<file path="config.mk">
export PLATFORM = asap7
export DESIGN_NAME = npu_config_loader
export DESIGN_NICKNAME = d
export VERILOG_FILES = /design/src/rtl/npu_cfg_pkg.sv /design/src/rtl/npu_config_loader.sv
export SDC_FILE = /design/constraint.sdc
export NUM_CORES = 1
export LEC_CHECK = 0
export BUFFER_PORTS_ARGS = -buffer_cell BUFx2_ASAP7_75t_R
export CORE_MARGIN = 3
export CORE_UTILIZATION = 38
export CORNER = WC
export DETAILED_ROUTE_END_ITERATION = 6
export PLACE_DENSITY_LB_ADDON = 0.2
export SYNTH_ARGS = -nofsm -noshare
export SYNTH_HDL_FRONTEND = slang
export SYNTH_SLANG_ARGS = --single-unit
</file>
<file path="constraint.sdc">
# times in ps, capacitances in fF
create_clock -name CLK -period 520 [get_ports CLK]
set_clock_uncertainty 5 [all_clocks]
set_input_delay 52 -clock CLK [delete_from_list [all_inputs] [get_ports CLK]]
set_output_delay 52 -clock CLK [all_outputs]
set_load 5 [all_outputs]
</file>
<file path="src/rtl/npu_cfg_pkg.sv">
// Shared constants for the NPU config loader: field widths, the entry
// layout, target-select encodings and the loader state encoding.
package npu_cfg_pkg;

    // Field widths of one config entry {sel, pad, data}.
    localparam int CFG_SEL_W   = 4;
    localparam int CFG_DATA_W  = 16;
    localparam int CFG_PAD_W   = 6;
    localparam int CFG_ENTRY_W = CFG_SEL_W + CFG_PAD_W + CFG_DATA_W;

    // Target-select encodings carried in header bits [31:28].
    localparam logic [3:0] SEL_WEIGHT0 = 4'd0;
    localparam logic [3:0] SEL_WEIGHT1 = 4'd1;
    localparam logic [3:0] SEL_WEIGHT2 = 4'd2;
    localparam logic [3:0] SEL_WEIGHT3 = 4'd3;
    localparam logic [3:0] SEL_WEIGHT4 = 4'd4;
    localparam logic [3:0] SEL_WEIGHT5 = 4'd5;
    localparam logic [3:0] SEL_WEIGHT6 = 4'd6;
    localparam logic [3:0] SEL_WEIGHT7 = 4'd7;
    localparam logic [3:0] SEL_NONE    = 4'd8;
    localparam logic [3:0] SEL_IN_FMT  = 4'd9;
    localparam logic [3:0] SEL_OUT_FMT = 4'd10;
    localparam logic [3:0] SEL_IN_CNT  = 4'd11;
    localparam logic [3:0] SEL_OUT_CNT = 4'd12;
    localparam logic [3:0] SEL_SCHED   = 4'd13;
    localparam logic [3:0] SEL_OFFSET  = 4'd14;
    localparam logic [3:0] SEL_NPU_RST = 4'd15;

    // Loader FSM states.
    typedef enum logic [2:0] {
        ST_HDR      = 3'd0,
        ST_WORD     = 3'd1,
        ST_EMIT_LO  = 3'd2,
        ST_EMIT_HI  = 3'd3,
        ST_RST_EMIT = 3'd4,
        ST_DRAIN    = 3'd5
    } loader_state_t;

endpackage

</file>
<file path="src/rtl/npu_config_loader.sv">
// NPU config loader: parses a host command stream (header + packed 16-bit
// payload) and writes one 26-bit config entry per cycle into the config
// FIFO, stalling while the FIFO is full.
module npu_config_loader
    import npu_cfg_pkg::*;
#(
    parameter int HOST_W = 32,   // must be 2*DATA_W
    parameter int DATA_W = 16,
    parameter int SEL_W  = 4,
    parameter int CNT_W  = 16
) (
    input  logic                              CLK,
    input  logic                              RST,
    input  logic [HOST_W-1:0]                 host_din,
    input  logic                              host_valid,
    output logic                              host_ready,
    input  logic                              npu_config_fifo_full,
    output logic [SEL_W+CFG_PAD_W+DATA_W-1:0] npu_config_interface_din,
    output logic                              npu_config_fifo_write_en,
    output logic                              loader_busy,
    output logic                              loader_done,
    output logic                              loader_err
);

    localparam int ENTRY_W = SEL_W + CFG_PAD_W + DATA_W;
    localparam logic [CNT_W-1:0] REM_ONE = CNT_W'(1);
    localparam logic [CNT_W-1:0] REM_TWO = CNT_W'(2);

    loader_state_t       state_reg, state_next;
    logic [CNT_W-1:0]    rem_reg, rem_next;
    logic [SEL_W-1:0]    sel_reg, sel_next;
    logic [HOST_W-1:0]   word_reg, word_next;
    logic                err_reg, err_next;
    logic                done_reg, done_next;

    logic                host_fire;
    logic                emitting;
    logic                wr;
    logic [SEL_W-1:0]    hdr_sel;
    logic [CNT_W-1:0]    hdr_cnt;

    assign hdr_sel = host_din[HOST_W-1 -: SEL_W];
    assign hdr_cnt = host_din[CNT_W-1:0];

    // Handshake and write strobe decode from the state register only.
    always_comb begin
        host_ready = (state_reg == ST_HDR) || (state_reg == ST_WORD) ||
                     (state_reg == ST_DRAIN);
        emitting   = (state_reg == ST_EMIT_LO) || (state_reg == ST_EMIT_HI) ||
                     (state_reg == ST_RST_EMIT);
        wr         = emitting && !npu_config_fifo_full;
        host_fire  = host_valid && host_ready;
    end

    // Entry mux: low half, high half, or the fixed NPU reset entry.
    always_comb begin
        npu_config_interface_din = '0;
        case (state_reg)
            ST_EMIT_LO:  npu_config_interface_din = {sel_reg, {CFG_PAD_W{1'b0}}, word_reg[DATA_W-1:0]};
            ST_EMIT_HI:  npu_config_interface_din = {sel_reg, {CFG_PAD_W{1'b0}}, word_reg[HOST_W-1:DATA_W]};
            ST_RST_EMIT: npu_config_interface_din = {SEL_NPU_RST, {(ENTRY_W-SEL_W){1'b0}}};
            default:     npu_config_interface_din = '0;
        endcase
    end

    // Next-state logic: header parsing, payload unpacking and drain counting.
    always_comb begin
        state_next = state_reg;
        rem_next   = rem_reg;
        sel_next   = sel_reg;
        word_next  = word_reg;
        err_next   = err_reg;
        done_next  = 1'b0;
        case (state_reg)
            ST_HDR: begin
                if (host_fire) begin
                    sel_next = hdr_sel;
                    rem_next = hdr_cnt;
                    if (hdr_sel == SEL_NONE) begin
                        err_next = 1'b1;
                        if (hdr_cnt != '0) state_next = ST_DRAIN;
                        else               done_next  = 1'b1;
                    end else if (hdr_sel == SEL_NPU_RST) begin
                        state_next = ST_RST_EMIT;
                    end else if (hdr_cnt == '0) begin
                        done_next = 1'b1;
                    end else begin
                        state_next = ST_WORD;
                    end
                end
            end
            ST_WORD: begin
                if (host_fire) begin
                    word_next  = host_din;
                    state_next = ST_EMIT_LO;
                end
            end
            ST_EMIT_LO, ST_EMIT_HI: begin
                if (wr) begin
                    rem_next = rem_reg - REM_ONE;
                    if (rem_reg == REM_ONE) begin
                        state_next = ST_HDR;
                        done_next  = 1'b1;
                    end else begin
                        state_next = (state_reg == ST_EMIT_LO) ? ST_EMIT_HI : ST_WORD;
                    end
                end
            end
            ST_RST_EMIT: begin
                if (wr) begin
                    state_next = ST_HDR;
                    done_next  = 1'b1;
                end
            end
            ST_DRAIN: begin
                // Each discarded word covers two entries; an odd tail still costs a word.
                if (host_fire) begin
                    if (rem_reg <= REM_TWO) begin
                        rem_next   = '0;
                        state_next = ST_HDR;
                        done_next  = 1'b1;
                    end else begin
                        rem_next = rem_reg - REM_TWO;
                    end
                end
            end
            default: begin
                state_next = ST_HDR;
            end
        endcase
    end

    // State and datapath registers with synchronous reset.
    always_ff @(posedge CLK) begin
        if (RST) begin
            state_reg <= ST_HDR;
            rem_reg   <= '0;
            sel_reg   <= '0;
            word_reg  <= '0;
            err_reg   <= 1'b0;
            done_reg  <= 1'b0;
        end else begin
            state_reg <= state_next;
            rem_reg   <= rem_next;
            sel_reg   <= sel_next;
            word_reg  <= word_next;
            err_reg   <= err_next;
            done_reg  <= done_next;
        end
    end

    assign npu_config_fifo_write_en = wr;
    assign loader_busy              = (state_reg != ST_HDR);
    assign loader_done              = done_reg;
    assign loader_err               = err_reg;

endmodule

</file>
# Word-level counts from Yosys, hierarchy flattened
# Cells that the tools add are included.
[word_totals]
register_bits = 57
inputBits = 36
out_inout_bits = 31
[classes]
n_addsub = 2
n_lt_le_gt_ge = 1
n_eq_ne = 16
mux = 30
reduce_logical = 18
[op_table]
columns = ["op", "n"]
rows = [
  ["$pmux W26 S3", 1],
  ["$mux W16", 4],
  ["$pmux W16 S3", 1],
  ["$mux W3", 10],
  ["$eq A16 B1 Y1 const B", 1],
  ["$le A16 B2 Y1 const B", 1],
  ["$logic_not A16 Y1", 1],
  ["$reduce_bool A16 Y1", 1],
  ["$sub A16 B1 Y16 const B", 1],
  ["$sub A16 B2 Y16 const B", 1],
  ["$pmux W3 S5", 1],
  ["$mux W1", 10],
  ["$ne A2 B2 Y1 const B", 5],
  ["$eq A4 B4 Y1 const B", 2],
  ["$reduce_and A8 Y1", 1],
  ["$eq A3 B2 Y1 const B", 2],
  ["$eq A3 B3 Y1 const B", 2],
  ["$reduce_bool A3 Y1", 2],
  ["$logic_or A1 B1 Y1", 4],
  ["$mux W2", 2],
  ["$ne A4 B4 Y1 const B", 1],
  ["$pmux W1 S4", 1],
  ["$reduce_and A2 Y1", 2],
  ["$reduce_and A4 Y1", 1],
  ["other kinds (8)", 9],
]

# Longest topological paths before layout
# Gate-level depths: netlist of run 1.
[depth]
depth_word = 6
depth_mapped = 9
mapped_depth_nobuf = 5

# Worst setup path after synthesis of run 1
# Ideal clock, no wire load.
[synth_path]
kind = "reg2reg"
from = "register rem_reg[4]"
to = "register state_reg[0]"
arrival_ps = 454.3
slack_ps = 52.8
stages_incl_launch_ff = 8
n_path_buf = 2
path_cell_list = "DFFHQNx1 -> AND5x2 -> AND5x2 -> NOR2x2 -> BUFx6f -> OR4x1 -> OA211x2 -> BUFx6f"
[synth_via]
elab_chain_cells = 4
[synth_lines]
columns = ["element", "line_no", "text"]
rows = [
  ["from (decl)", "npu_config_loader.sv:30", "logic [CNT_W-1:0] rem_reg, rem_next;"],
  ["from (signal assigned)", "npu_config_loader.sv:144", "rem_reg <= rem_next;"],
  ["parallel branches: the longest is 4 deep, another holds $le A16 B2 Y1", "-", ""],
  ["to (signal assigned)", "npu_config_loader.sv:143", "state_reg <= state_next;"],
  ["to (decl)", "npu_config_loader.sv:29", "loader_state_t state_reg, state_next;"],
]
# Several ways; the timed one is not identified. The select of a mux whose other input is x is not followed.
# A chain may end at the register's enable or synchronous reset.

# Worst setup path in the final report of run 1
[layout_path]
from = "register state_reg[1]"
to = "output npu_config_interface_din[11]"
[layout_via]
elab_chain_cells = 2
[layout_lines]
columns = ["element", "line_no", "text"]
rows = [
  ["$eq A3 B3 Y1 or $eq A3 B2 Y1 (tied branches)", "npu_config_loader.sv:58", "case (state_reg)"],
  ["$pmux W26 S3 *", "npu_config_loader.sv:58", ""],
  ["to (decl)", "npu_config_loader.sv:18", "output logic [SEL_W+CFG_PAD_W+DATA_W-1:0] npu_config_interface_din,"],
]
# Every way passes the cells marked *; elsewhere a longest branch is shown, timed or not.

==> key figures, run 1 <==
Clock tree
  – Worst-Skew Late Latency: approximately 92 ps
  – CTS tree: built
  – Setup Fix Bufs, Post-CTS: 0
  – CTS max path bufs: 2
  – Sinks on Clock Net: 57
  – Clk root buf: BUFx4
  – TritonCTS Buffers: 9
  – H-tree Lvls: 3
  – Clk slew on worst S/H paths: roughly 30 ps

Placement
  – Placed cell area: between 50 and 60 um^2
  – Gpl congestion: around 0.56
  – DP HPWL: roughly 1100 um
  – Cells after DPL: 557
  – Count of input and output buffers: 60

Die
  – Die area: between 300 and 400 um^2
  – Chip height: between 15 and 20 um
  – Initial core utilization: roughly two fifths
  – Std-Cell Rows: 44
  – Width of the die: about 18 um
  – CORE AREA: around 150 um^2
  – # IOs: 67

Finish
  – Layout cell share with drive strength beyond 1: between 40% and 50%
  – Synthesis-to-layout area growth: 5.680%
  – Final net count: between 500 and 600
  – Post-route cell area: 61.59 um^2
  – Max reg flops: 32
  – # diodes: 0
  – Non-filler instance count after layout: between 500 and 600
  – Util after Layout: 42.11%

Synthesis
  – Seq cells post-synth: 57
  – Register area share after synthesis: approximately 29%
  – XOR/XNOR Fraction of Synth Area: around 2.2%
  – Simple-gate share of the synthesized area: roughly 21%
  – Post-synthesis adder-cell area fraction: 0%
  – Yosys cell types: 39
  – Cells after Synth: roughly 500
  – Main combinational cell family by area after synthesis: compound AO/OA/AOI/OAI gates
  – Post-synthesis compound-gate area fraction: 30.80%
  – Synth Area per Inst: around 0.12 um^2
  – Post-synthesis instance area: just under 60 um^2
  – Synth warn: 1

Worst hold path
  – WHS Path Cells: 2
  – Worst Hold Class: in2reg
  – Hold endpoint: word_reg[30]
  – Hold wc startpoint: host_din[30]

Worst setup path
  – Crit-path max FO: 27
  – Crit Path Class: reg2out
  – Critical path required time: roughly 460 ps
  – WP data arrival: 428 ps
  – R2r worst-path depth: 5
  – R2r setup slk: between 30 and 40 ps
  – Critical path's largest stage delay: 110 ps
  – CP max stage cell: DFFHQNx1
  – CP Capture Type: output port
  – R2r endpoint: state_reg[2]
  – CP Cell Sequence: INVx2 > AND2x4 > OA211x2 > BUFx2
  – Setup crit start kind: register
  – CP Buf/Inv Count: 2
  – RR Startpoint: rem_reg[4]
  – CP delay by family, top: flip-flops

Timing
  – RSZ-0062 raised after global routing: false
  – Final worst path period need: between 400 and 500 ps
  – Setup Viol. Count Final: 0
  – Sum Neg Setup Slack: 0 ps
  – Final hold vios: 0
  – Worst slew pin tran: approximately 250 ps
  – Max Freq: slightly above 2000 MHz
  – Final worst path period share: a little over 90%
  – Headroom to the max-slew limit: roughly a fifth
  – Final Slew Violations: 0

Detailed routing
  – DRC: 0
  – Via density: ~7.5
  – DR WL/cell: 2.548 um
  – Initial DRT Pass Iterations: 4
  – Initial DRC Count: approximately 120
  – Total number of vias: ~4400
  – Routed wire length: between 1000 and 1500 um
  – Antenna-violating nets left: 0

Pwr
  – Cell Pwr Density: between 5000 and 6000 nW/um^2
  – Leakage: about 740 nW
  – Peak supply drop: roughly 1.6 mV

Flow run
  – Max cap viols: 0

Global route
  – GRT Overall Usage: between 5 and 6%
  – First-pass GRT wire length: between 2000 and 2500 um
  – Largest net degree at the start of global routing: 57
  – Vias in the first global route: approximately 3800
  – GRT overflow: 0

Status
  – Status: complete, no violations
[final cells by class]
type / count / area [um^2]
clock buffers: 15 / 1.662
clock inverters: 1 / 0.07290
fillers: 763 / 84.68
inverters: 45 / 1.997
multi-input cells: 279 / 31.36
flip-flops and latches: 57 / 16.64
well taps: 88 / 2.566
tie cells: 6 / 0.2624
repair buffers: 95 / 7.028
[layer usage]
metal	up-vias	share of wire, %	wire (um)	global-route usage, %
M5	2	4.4	65	1.838
M3	282	43	640	8.776
M1	1683	-	-	-
M6	0	0	0	0
M4	43	12	179	3.096
M2	2382	41	607	11.64
M7	-	0	0	0
[logic make-up (layout without fill, tap and decap cells)]
| family | after synthesis | in the layout |
|---|---|---|
| AOI/OAI and AO/OA | 151 | 151 |
| xor gates and xnor gates | 8 | 8 |
| buffers and inverters | 155 | 156 |
| DFF | 57 | 57 |
| other | 1 | 6 |
| and+or+nand+nor | 120 | 120 |
[cell usage in the layout (no fill, tap or decap), drive strengths merged, types with 10 or more instances in the layout]
cell	Yosys	layout
AND2	10	10
AND3	13	13
NAND2	53	53
DFFHQN	57	57
AO32	19	19
BUF	110	110
OA21	11	11
AO21	26	26
OA211	62	62
INV	45	46
[report_power, final]
part           internal [mW]  switching (mW)
combinational         0.0710          0.0745
clock                 0.0444          0.0378
sequential             0.123          0.0130
total                  0.239           0.125
[metrics by stage]
step	hold WS [ps]	total power, mW	setup slack (ps)
finish	9.416	0.3649	34.86
global route	1.683	0.3777	16.61
CTS	0.05627	0.3645	22.24
detailed placement	89.24	0.2841	46.91
global placement	88.33	0.2838	48.24
floorplan	41.87	0.2757	52.82
[worst register-to-register path: cells and delay by family, from the launching register on]
kind,cells,stage delay [ps]
flops,1,119
compound gates,1,15
simple gates,4,322
[Yosys cell counts]
cell / count / area [um^2]
NOR2x1: 6 / 0.5249
XNOR2x2: 6 / 0.9623
BUFx4f: 2 / 0.2333
AO221x2: 6 / 0.9623
AO32x1: 19 / 2.216
OR5x1: 2 / 0.2333
OR5x2: 1 / 0.1312
OA21x2: 11 / 1.123
AND3x1: 13 / 1.137
BUFx3: 1 / 0.08748
AND5x1: 3 / 0.3499
OAI22x1: 1 / 0.1458
AND5x2: 4 / 1.166
NOR2x2: 1 / 0.1458
AOI21x1: 5 / 0.5832
AND2x2: 10 / 0.8748
AND4x2: 1 / 0.1166
TIELOx1: 1 / 0.04374
OR2x2: 4 / 0.3499
INVx1: 45 / 1.968
BUFx6f: 3 / 0.4374
AO21x1: 26 / 2.274
BUFx2: 104 / 7.582
OA211x2: 62 / 7.232
OR3x1: 5 / 0.4374
NAND3x1: 2 / 0.3208
OAI21x1: 6 / 0.6998
XOR2x2: 2 / 0.3208
AOI211x1: 4 / 0.6998
AO31x2: 2 / 0.4666
AO22x1: 2 / 0.2624
NOR3x1: 2 / 0.3208
OR4x1: 7 / 0.7144
AOI221x1: 2 / 0.4082
NAND2x1: 53 / 4.636
DFFHQNx1: 57 / 16.62
AND4x1: 6 / 0.6124
AO221x1: 3 / 0.4374
OA31x2: 2 / 0.4374
[worst max-delay path by stage]
| stage | start | endpoint | slack [ps] | depth (start not counted) |
|---|---|---|---|---|
| floorplan | rem_reg[4] | state_reg[0] | 53 | 7 |
| finish | state_reg[1] | npu_config_interface_din[11] | 35 | 4 |
| detailed placement | rem_reg[4] | state_reg[2] | 47 | 5 |
| global route | state_reg[2] | npu_config_interface_din[11] | 17 | 4 |
| global placement | rem_reg[4] | state_reg[2] | 48 | 5 |
| CTS | state_reg[1] | npu_config_interface_din[11] | 22 | 4 |
[what timing repair did]
item	in CTS	in global routing
hold buffers	1	12
endpoints found under the hold margin	2	12
setup endpoints to repair	16	2
gates resized for setup	2	1
Note: power is estimated with default switching activity, not from simulation.
==> run 2, diff against run 1 <==
--- a/config.mk
+++ b/config.mk
@@ -9,6 +9,7 @@
 export CORE_MARGIN = 3
 export CORE_UTILIZATION = 38
 export CORNER = WC
+export CTS_BUF_LIST = BUFx8_ASAP7_75t_R
 export DETAILED_ROUTE_END_ITERATION = 6
 export PLACE_DENSITY_LB_ADDON = 0.2
 export SYNTH_ARGS = -nofsm -noshare
==> constraint.sdc (replaced) <==
# times in ps, capacitances in fF
create_clock -name CLK -period 520 [get_ports CLK]
set_clock_uncertainty 5 [all_clocks]
set_input_delay 26 -clock CLK [delete_from_list [all_inputs] [get_ports CLK]]
set_output_delay 26 -clock CLK [all_outputs]
set_load 5 [all_outputs]
==> key figures, run 2 (synthesized netlist as in run 1, its figures left out) <==
Pwr
  – Internal power: 0.2527 mW
  – Switching power: ~0.13 mW
  – Combinational power share: between 30% and 40%
  – Leakage: about 750 nW
  – Seq pwr share: 36.0%
  – Sw Ratio: between 30% and 40%
  – Peak supply drop: ~1.6 mV
  – Clock power share: between 20% and 30%
  – Cell Pwr Density: 6115 nW/um^2

Detailed routing
  – Routed wire length: between 1000 and 1500 um
  – DRC: 0
  – Via density: slightly below 8
  – DR WL/cell: approximately 2.5 um
  – Total number of vias: 4539
  – Initial DRT Pass Iterations: 4
  – Antenna-violating nets left: 0
  – Initial DRC Count: about 150

Clock tree
  – Post-cts sizing count: 0
  – TritonCTS Buffers: 9
  – H-tree Lvls: 3
  – CTS max path bufs: 2
  – Setup Fix Bufs, Post-CTS: 0
  – Clk root buf: BUFx8
  – Clk slew on worst S/H paths: about 20 ps
  – Sinks on Clock Net: 57
  – Worst-Skew Late Latency: about 75 ps
  – CTS tree: built
  – Hold Buf Count CTS: 14

Worst setup path
  – Setup crit start kind: register
  – Critical path required time: just under 500 ps
  – WP data arrival: about 440 ps
  – CP Buf/Inv Count: 2
  – Critical path's largest stage delay: approximately 120 ps
  – CP max stage cell: BUFx2
  – Crit Path Class: reg2out
  – CP delay by family, top: buffers and inverters
  – R2r endpoint: state_reg[2]
  – R2r worst-path depth: 5
  – CP Cell Sequence: BUFx2 > NAND2x1 > OA211x2 > BUFx2
  – CP Capture Type: output port
  – RR Startpoint: rem_reg[4]
  – Crit-path max FO: 32
  – Cell mode on critical path: BUFx2
  – R2r setup slk: 50 ps

Timing
  – Final worst slack: about 46 ps
  – Headroom to the max-slew limit: between 10% and 20%
  – Final Slew Violations: 0
  – Final hold slack: 3.408 ps
  – RSZ-0062 raised after global routing: false
  – Final worst path period need: 473.7 ps
  – Setup Viol. Count Final: 0
  – Sum Neg Setup Slack: 0 ps
  – Final hold vios: 0
  – Worst slew pin tran: 267.9 ps
  – Max Freq: about 2100 MHz
  – Final worst path period share: between 90% and 100%

Placement
  – Cells after DPL: 557
  – Pre-CTS setup slack: 51.20 ps
  – Count of input and output buffers: 60
  – DP HPWL: 1105 um
  – Gpl congestion: between 0.5 and 0.6

Die
  – Chip height: between 15 and 20 um
  – Die area: between 300 and 400 um^2
  – Std-Cell Rows: 44
  – CORE AREA: about 150 um^2
  – Width of the die: between 15 and 20 um
  – Initial core utilization: between 30% and 40%
  – # IOs: between 60 and 70

Finish
  – Non-filler instance count after layout: around 590
  – Commonest non-fill, non-tap cells in the layout: BUFx2, OA211x2, DFFHQNx1
  – # diodes: 0
  – Fill cells: roughly 770
  – Final net count: between 500 and 600
  – Commonest non-fill, non-tap cell in the layout: BUFx2
  – Max reg flops: 32
  – Layout cell share with drive strength beyond 1: a little under half
  – Synthesis-to-layout area growth: 6.731%

Worst hold path
  – Hold wc startpoint: host_din[14]
  – WHS Path Cells: 2
  – Worst Hold Class: in2reg
  – Hold endpoint: word_reg[14]

Global route
  – First-pass GRT wire length: ~2200 um
  – GRT Overall Usage: under 10%
  – Largest net degree at the start of global routing: 57
  – Vias in the first global route: 3932
  – GRT overflow: 0

Status
  – Status: complete, no violations

Flow run
  – Max cap viols: 0
==> run 2: worst max-delay path by stage <==
stage                       from                     endpoint  slack (ps)  cells after the start
finish              state_reg[0]  npu_config_interface_din[6]          46                      4
global route        state_reg[0]  npu_config_interface_din[6]          27                      4
CTS                 state_reg[0]  npu_config_interface_din[6]          45                      4
detailed placement    rem_reg[4]                 state_reg[2]          51                      5
global placement      rem_reg[4]                 state_reg[2]          62                      5
floorplan             rem_reg[4]                 state_reg[0]          53                      7
==> run 2: final cells by class <==
class	instances	area, um^2	share of cell area (%)
clock buffer	11	1.925	3.094
clock inverter	3	0.2041	0.3282
inverter	45	1.983	3.188
multi-input combinational	279	31.30	50.33
sequential	57	16.64	26.75
tap	88	2.566	4.126
tie	6	0.2624	0.4219
timing repair buffer	99	7.319	11.77
==> run 2: stage by stage <==
| stage | cell area, um^2 | util (%) | total power, mW |
|---|---|---|---|
| 5_1_grt | 62.20 | 42.52 | 0.3928 |
| 6_report | 62.20 | 42.52 | 0.3804 |
| 3_3_place_gp | 58.83 | 40.22 | 0.2841 |
| 3_5_place_dp | 58.83 | 40.22 | 0.2842 |
| 2_1_floorplan | 58.50 | - | 0.2757 |
| 4_1_cts | 61.98 | 42.37 | 0.3811 |
==> run 2: power by group through the flow <==
stage	clock [mW]	combinational, mW	sequential, mW
floorplan	0	0.139	0.137
global placement	0	0.144	0.140
detailed placement	0	0.144	0.140
CTS	0.0980	0.146	0.137
global route	0.101	0.154	0.138
finish	0.0963	0.147	0.137
==> run 2: worst register-to-register path: cells and delay by family, from the launching register on <==
kind               cells  stage delay [ps]
DFF                    1              114
and+or+nand+nor        4              316
AOI/OAI and AO/OA      1               15
==> run 2: layer usage <==
layer / vias to the layer above / wire (um) / global-route usage [%]
M1: 1689 / - / -
M2: 2480 / 582 / 11.20
M3: 320 / 661 / 9.176
M4: 50 / 195 / 3.358
M5: 0 / 58 / 1.569
M6: 0 / 0 / 0
M7: - / 0 / 0
==> run 3, diff against run 2 <==
--- a/config.mk
+++ b/config.mk
@@ -5,6 +5,7 @@
 export SDC_FILE = /design/constraint.sdc
 export NUM_CORES = 1
 export LEC_CHECK = 0
+export ABC_AREA = 1
 export BUFFER_PORTS_ARGS = -buffer_cell BUFx2_ASAP7_75t_R
 export CORE_MARGIN = 3
 export CORE_UTILIZATION = 38
==> key figures, run 3 <==
Pwr
  – Cell Pwr Density: ~6000 nW/um^2
  – Total Power: 0.3878 mW
  – Peak supply drop: between 1.5 and 2 mV
  – Leakage: roughly 770 nW

Worst setup path
  – CP delay by family, top: simple AND/OR/NAND/NOR gates
  – Critical path required time: 579 ps
  – CP max stage cell: DFFHQNx1
  – Crit-path max FO: 11
  – CP Cell Sequence: NAND2x2 > NOR2x2 > NAND2x2 > NOR2x1 > AOI21x1 > INVx4 > NAND2x2 > NOR2x2 > NAND2x1 > AOI21x1
  – WP data arrival: about 530 ps
  – Setup crit start kind: register
  – CP Buf/Inv Count: 1
  – CP Capture Type: register
  – Crit Path Class: reg2reg
  – Critical path's largest stage delay: about 110 ps
  – Cell mode on critical path: NAND2x2

Timing
  – Worst slew pin tran: 182.4 ps
  – Final Slew Violations: 0
  – Setup Viol. Count Final: 0
  – Final worst path period need: between 400 and 500 ps
  – Max Freq: around 2100 MHz
  – RSZ-0062 raised after global routing: false
  – Headroom to the max-slew limit: a little over two fifths
  – Final hold vios: 0
  – Sum Neg Setup Slack: 0 ps
  – Final worst path period share: roughly nine tenths

Synthesis
  – Synth warn: 1
  – Synth top area share: between 20% and 30%
  – Most frequent cell after synthesis: INVx1
  – Synth top area cells: DFFHQNx1, NAND2x1, BUFx2
  – Cells after Synth: about 500
  – Yosys cell types: 33
  – Seq cells post-synth: 57
  – Synth Area per Inst: 0.1147 um^2
  – Commonest register cell after synthesis: DFFHQNx1
  – Post-synthesis instance area: between 50 and 60 um^2
  – Commonest cells post-synth: INVx1, NAND2x1, DFFHQNx1
  – Register area share after synthesis: between 20% and 30%
  – Async SR Flop Fraction: 0%
  – Yosys top cell by area: DFFHQNx1

Finish
  – Commonest non-fill, non-tap cell in the layout: BUFx2
  – Synthesis-to-layout area growth: 12.08%
  – Commonest non-fill, non-tap cells in the layout: BUFx2, INVx1, NAND2x1
  – Post-route cell area: between 60 and 70 um^2
  – Max reg flops: 32
  – # diodes: 0
  – Layout cell share with drive strength beyond 1: around 34%
  – Final net count: about 580

Flow run
  – Max cap viols: 0

Global route
  – Largest net degree at the start of global routing: 65
  – Vias in the first global route: 4009
  – First-pass GRT wire length: around 2100 um
  – GRT Overall Usage: a little under 5%
  – GRT overflow: 0

Die
  – Die area: between 300 and 400 um^2
  – Chip height: approximately 18 um
  – Width of the die: roughly 18 um
  – Std-Cell Rows: between 40 and 50
  – # IOs: 67
  – CORE AREA: roughly 140 um^2
  – Initial core utilization: about two fifths

Detailed routing
  – Routed wire length: approximately 1400 um
  – Total number of vias: approximately 4200
  – DR WL/cell: around 2.1 um
  – Initial DRT Pass Iterations: 4
  – DRC: 0
  – Routed wl M4: 124 um
  – DR WL M3: just over 600 um
  – Wl on M2: approximately 560 um
  – Via density: roughly 6.6
  – Antenna-violating nets left: 0
  – Initial DRC Count: 110

Placement
  – Count of input and output buffers: 60
  – Gpl congestion: roughly 0.58
  – Placed cell area: ~60 um^2
  – DP HPWL: around 1100 um

Clock tree
  – Sinks on Clock Net: 57
  – Worst-Skew Late Latency: around 75 ps
  – TritonCTS Buffers: 9
  – Clk root buf: BUFx8
  – Clk slew on worst S/H paths: roughly 21 ps
  – CTS max path bufs: 2
  – H-tree Lvls: 3
  – CTS tree: built

Worst hold path
  – Worst Hold Class: in2reg

Status
  – Status: complete, no violations
==> run 3: changes by cell type after synthesis, moves of 12 or more <==
cell and change:
AO32x1 -19, OA211x2 -28, NOR2x1 +12, NAND2x1 +15
AOI21x1 +29, BUFx2 -48, AO22x1 +14, INVx1 +24
OAI21x1 +19
==> run 3: what timing repair did <==
action                    4_1_cts  5_1_grt
hold buffers                   21        1
resized for setup               0        0
setup buffers                   0        0
hold endpoints to repair       22        1
==> run 3: worst paths after layout <==
path                    start            to  slack [ps]  cells past startpoint
hold reg to reg    sel_reg[1]    sel_reg[1]          78                      1
setup / recovery   rem_reg[4]  state_reg[1]          53                     10
setup reg to reg   rem_reg[4]  state_reg[1]          53                     10
hold / removal    host_din[8]   word_reg[8]           4                      2
==> run 3: kinds of logic after synthesis <==
group	count (synthesis)	synth area share (%)
AO/OA/AOI/OAI	152	29.86
AND/OR/NAND/NOR	148	24.64
buffers and inverters	136	14.98
flip-flops	57	29.04
XOR/XNOR	5	1.401
other	1	0.07643
==> run 3: where the power goes <==
part / internal, mW / switching (mW) / leakage [nW]
Sequential: 0.125 / 0.0131 / 154
Clock: 0.0588 / 0.0420 / 41.6
Combinational: 0.0620 / 0.0865 / 575
==> run 3: stage by stage <==
stage	hold slack [ps]	setup WS, ps	util (%)	std cells
after global routing	1.073	33.72	44.24	641
after global placement	72.41	68.92	41.55	603
after detailed placement	73.14	66.93	41.55	603
final	4.473	52.82	44.24	641
after floorplan	34.22	52.48	-	504
after CTS	1.011	57.27	44.19	640
==> run 3: layout make-up <==
cell class              instances  area, um^2
fillers                       761       80.85
multi-input cells             305       31.99
flip-flops and latches         57       16.62
repair buffers                 96       7.100
inverters                      73       3.310
well taps                      88       2.566
clock buffers                  11       1.925
clock inverters                 5      0.3645
tie cells                       6      0.2624
==> run 3: routing by layer <==
layer / share of wire (%) / track usage [%]
M7: 0 / 0
M6: 0 / 0
M5: 5.2 / 2.181
M4: 9.0 / 2.071
M3: 45 / 8.813
M2: 41 / 11.00
==> run 3: worst reg2reg max path: stages (launching register included) <==
cell,delay [ps]
DFFHQNx1,109
NAND2x2,42
NOR2x2,34
NAND2x2,26
NOR2x1,23
AOI21x1,56
INVx4,51
NAND2x2,44
NOR2x2,28
NAND2x1,24
AOI21x1,16
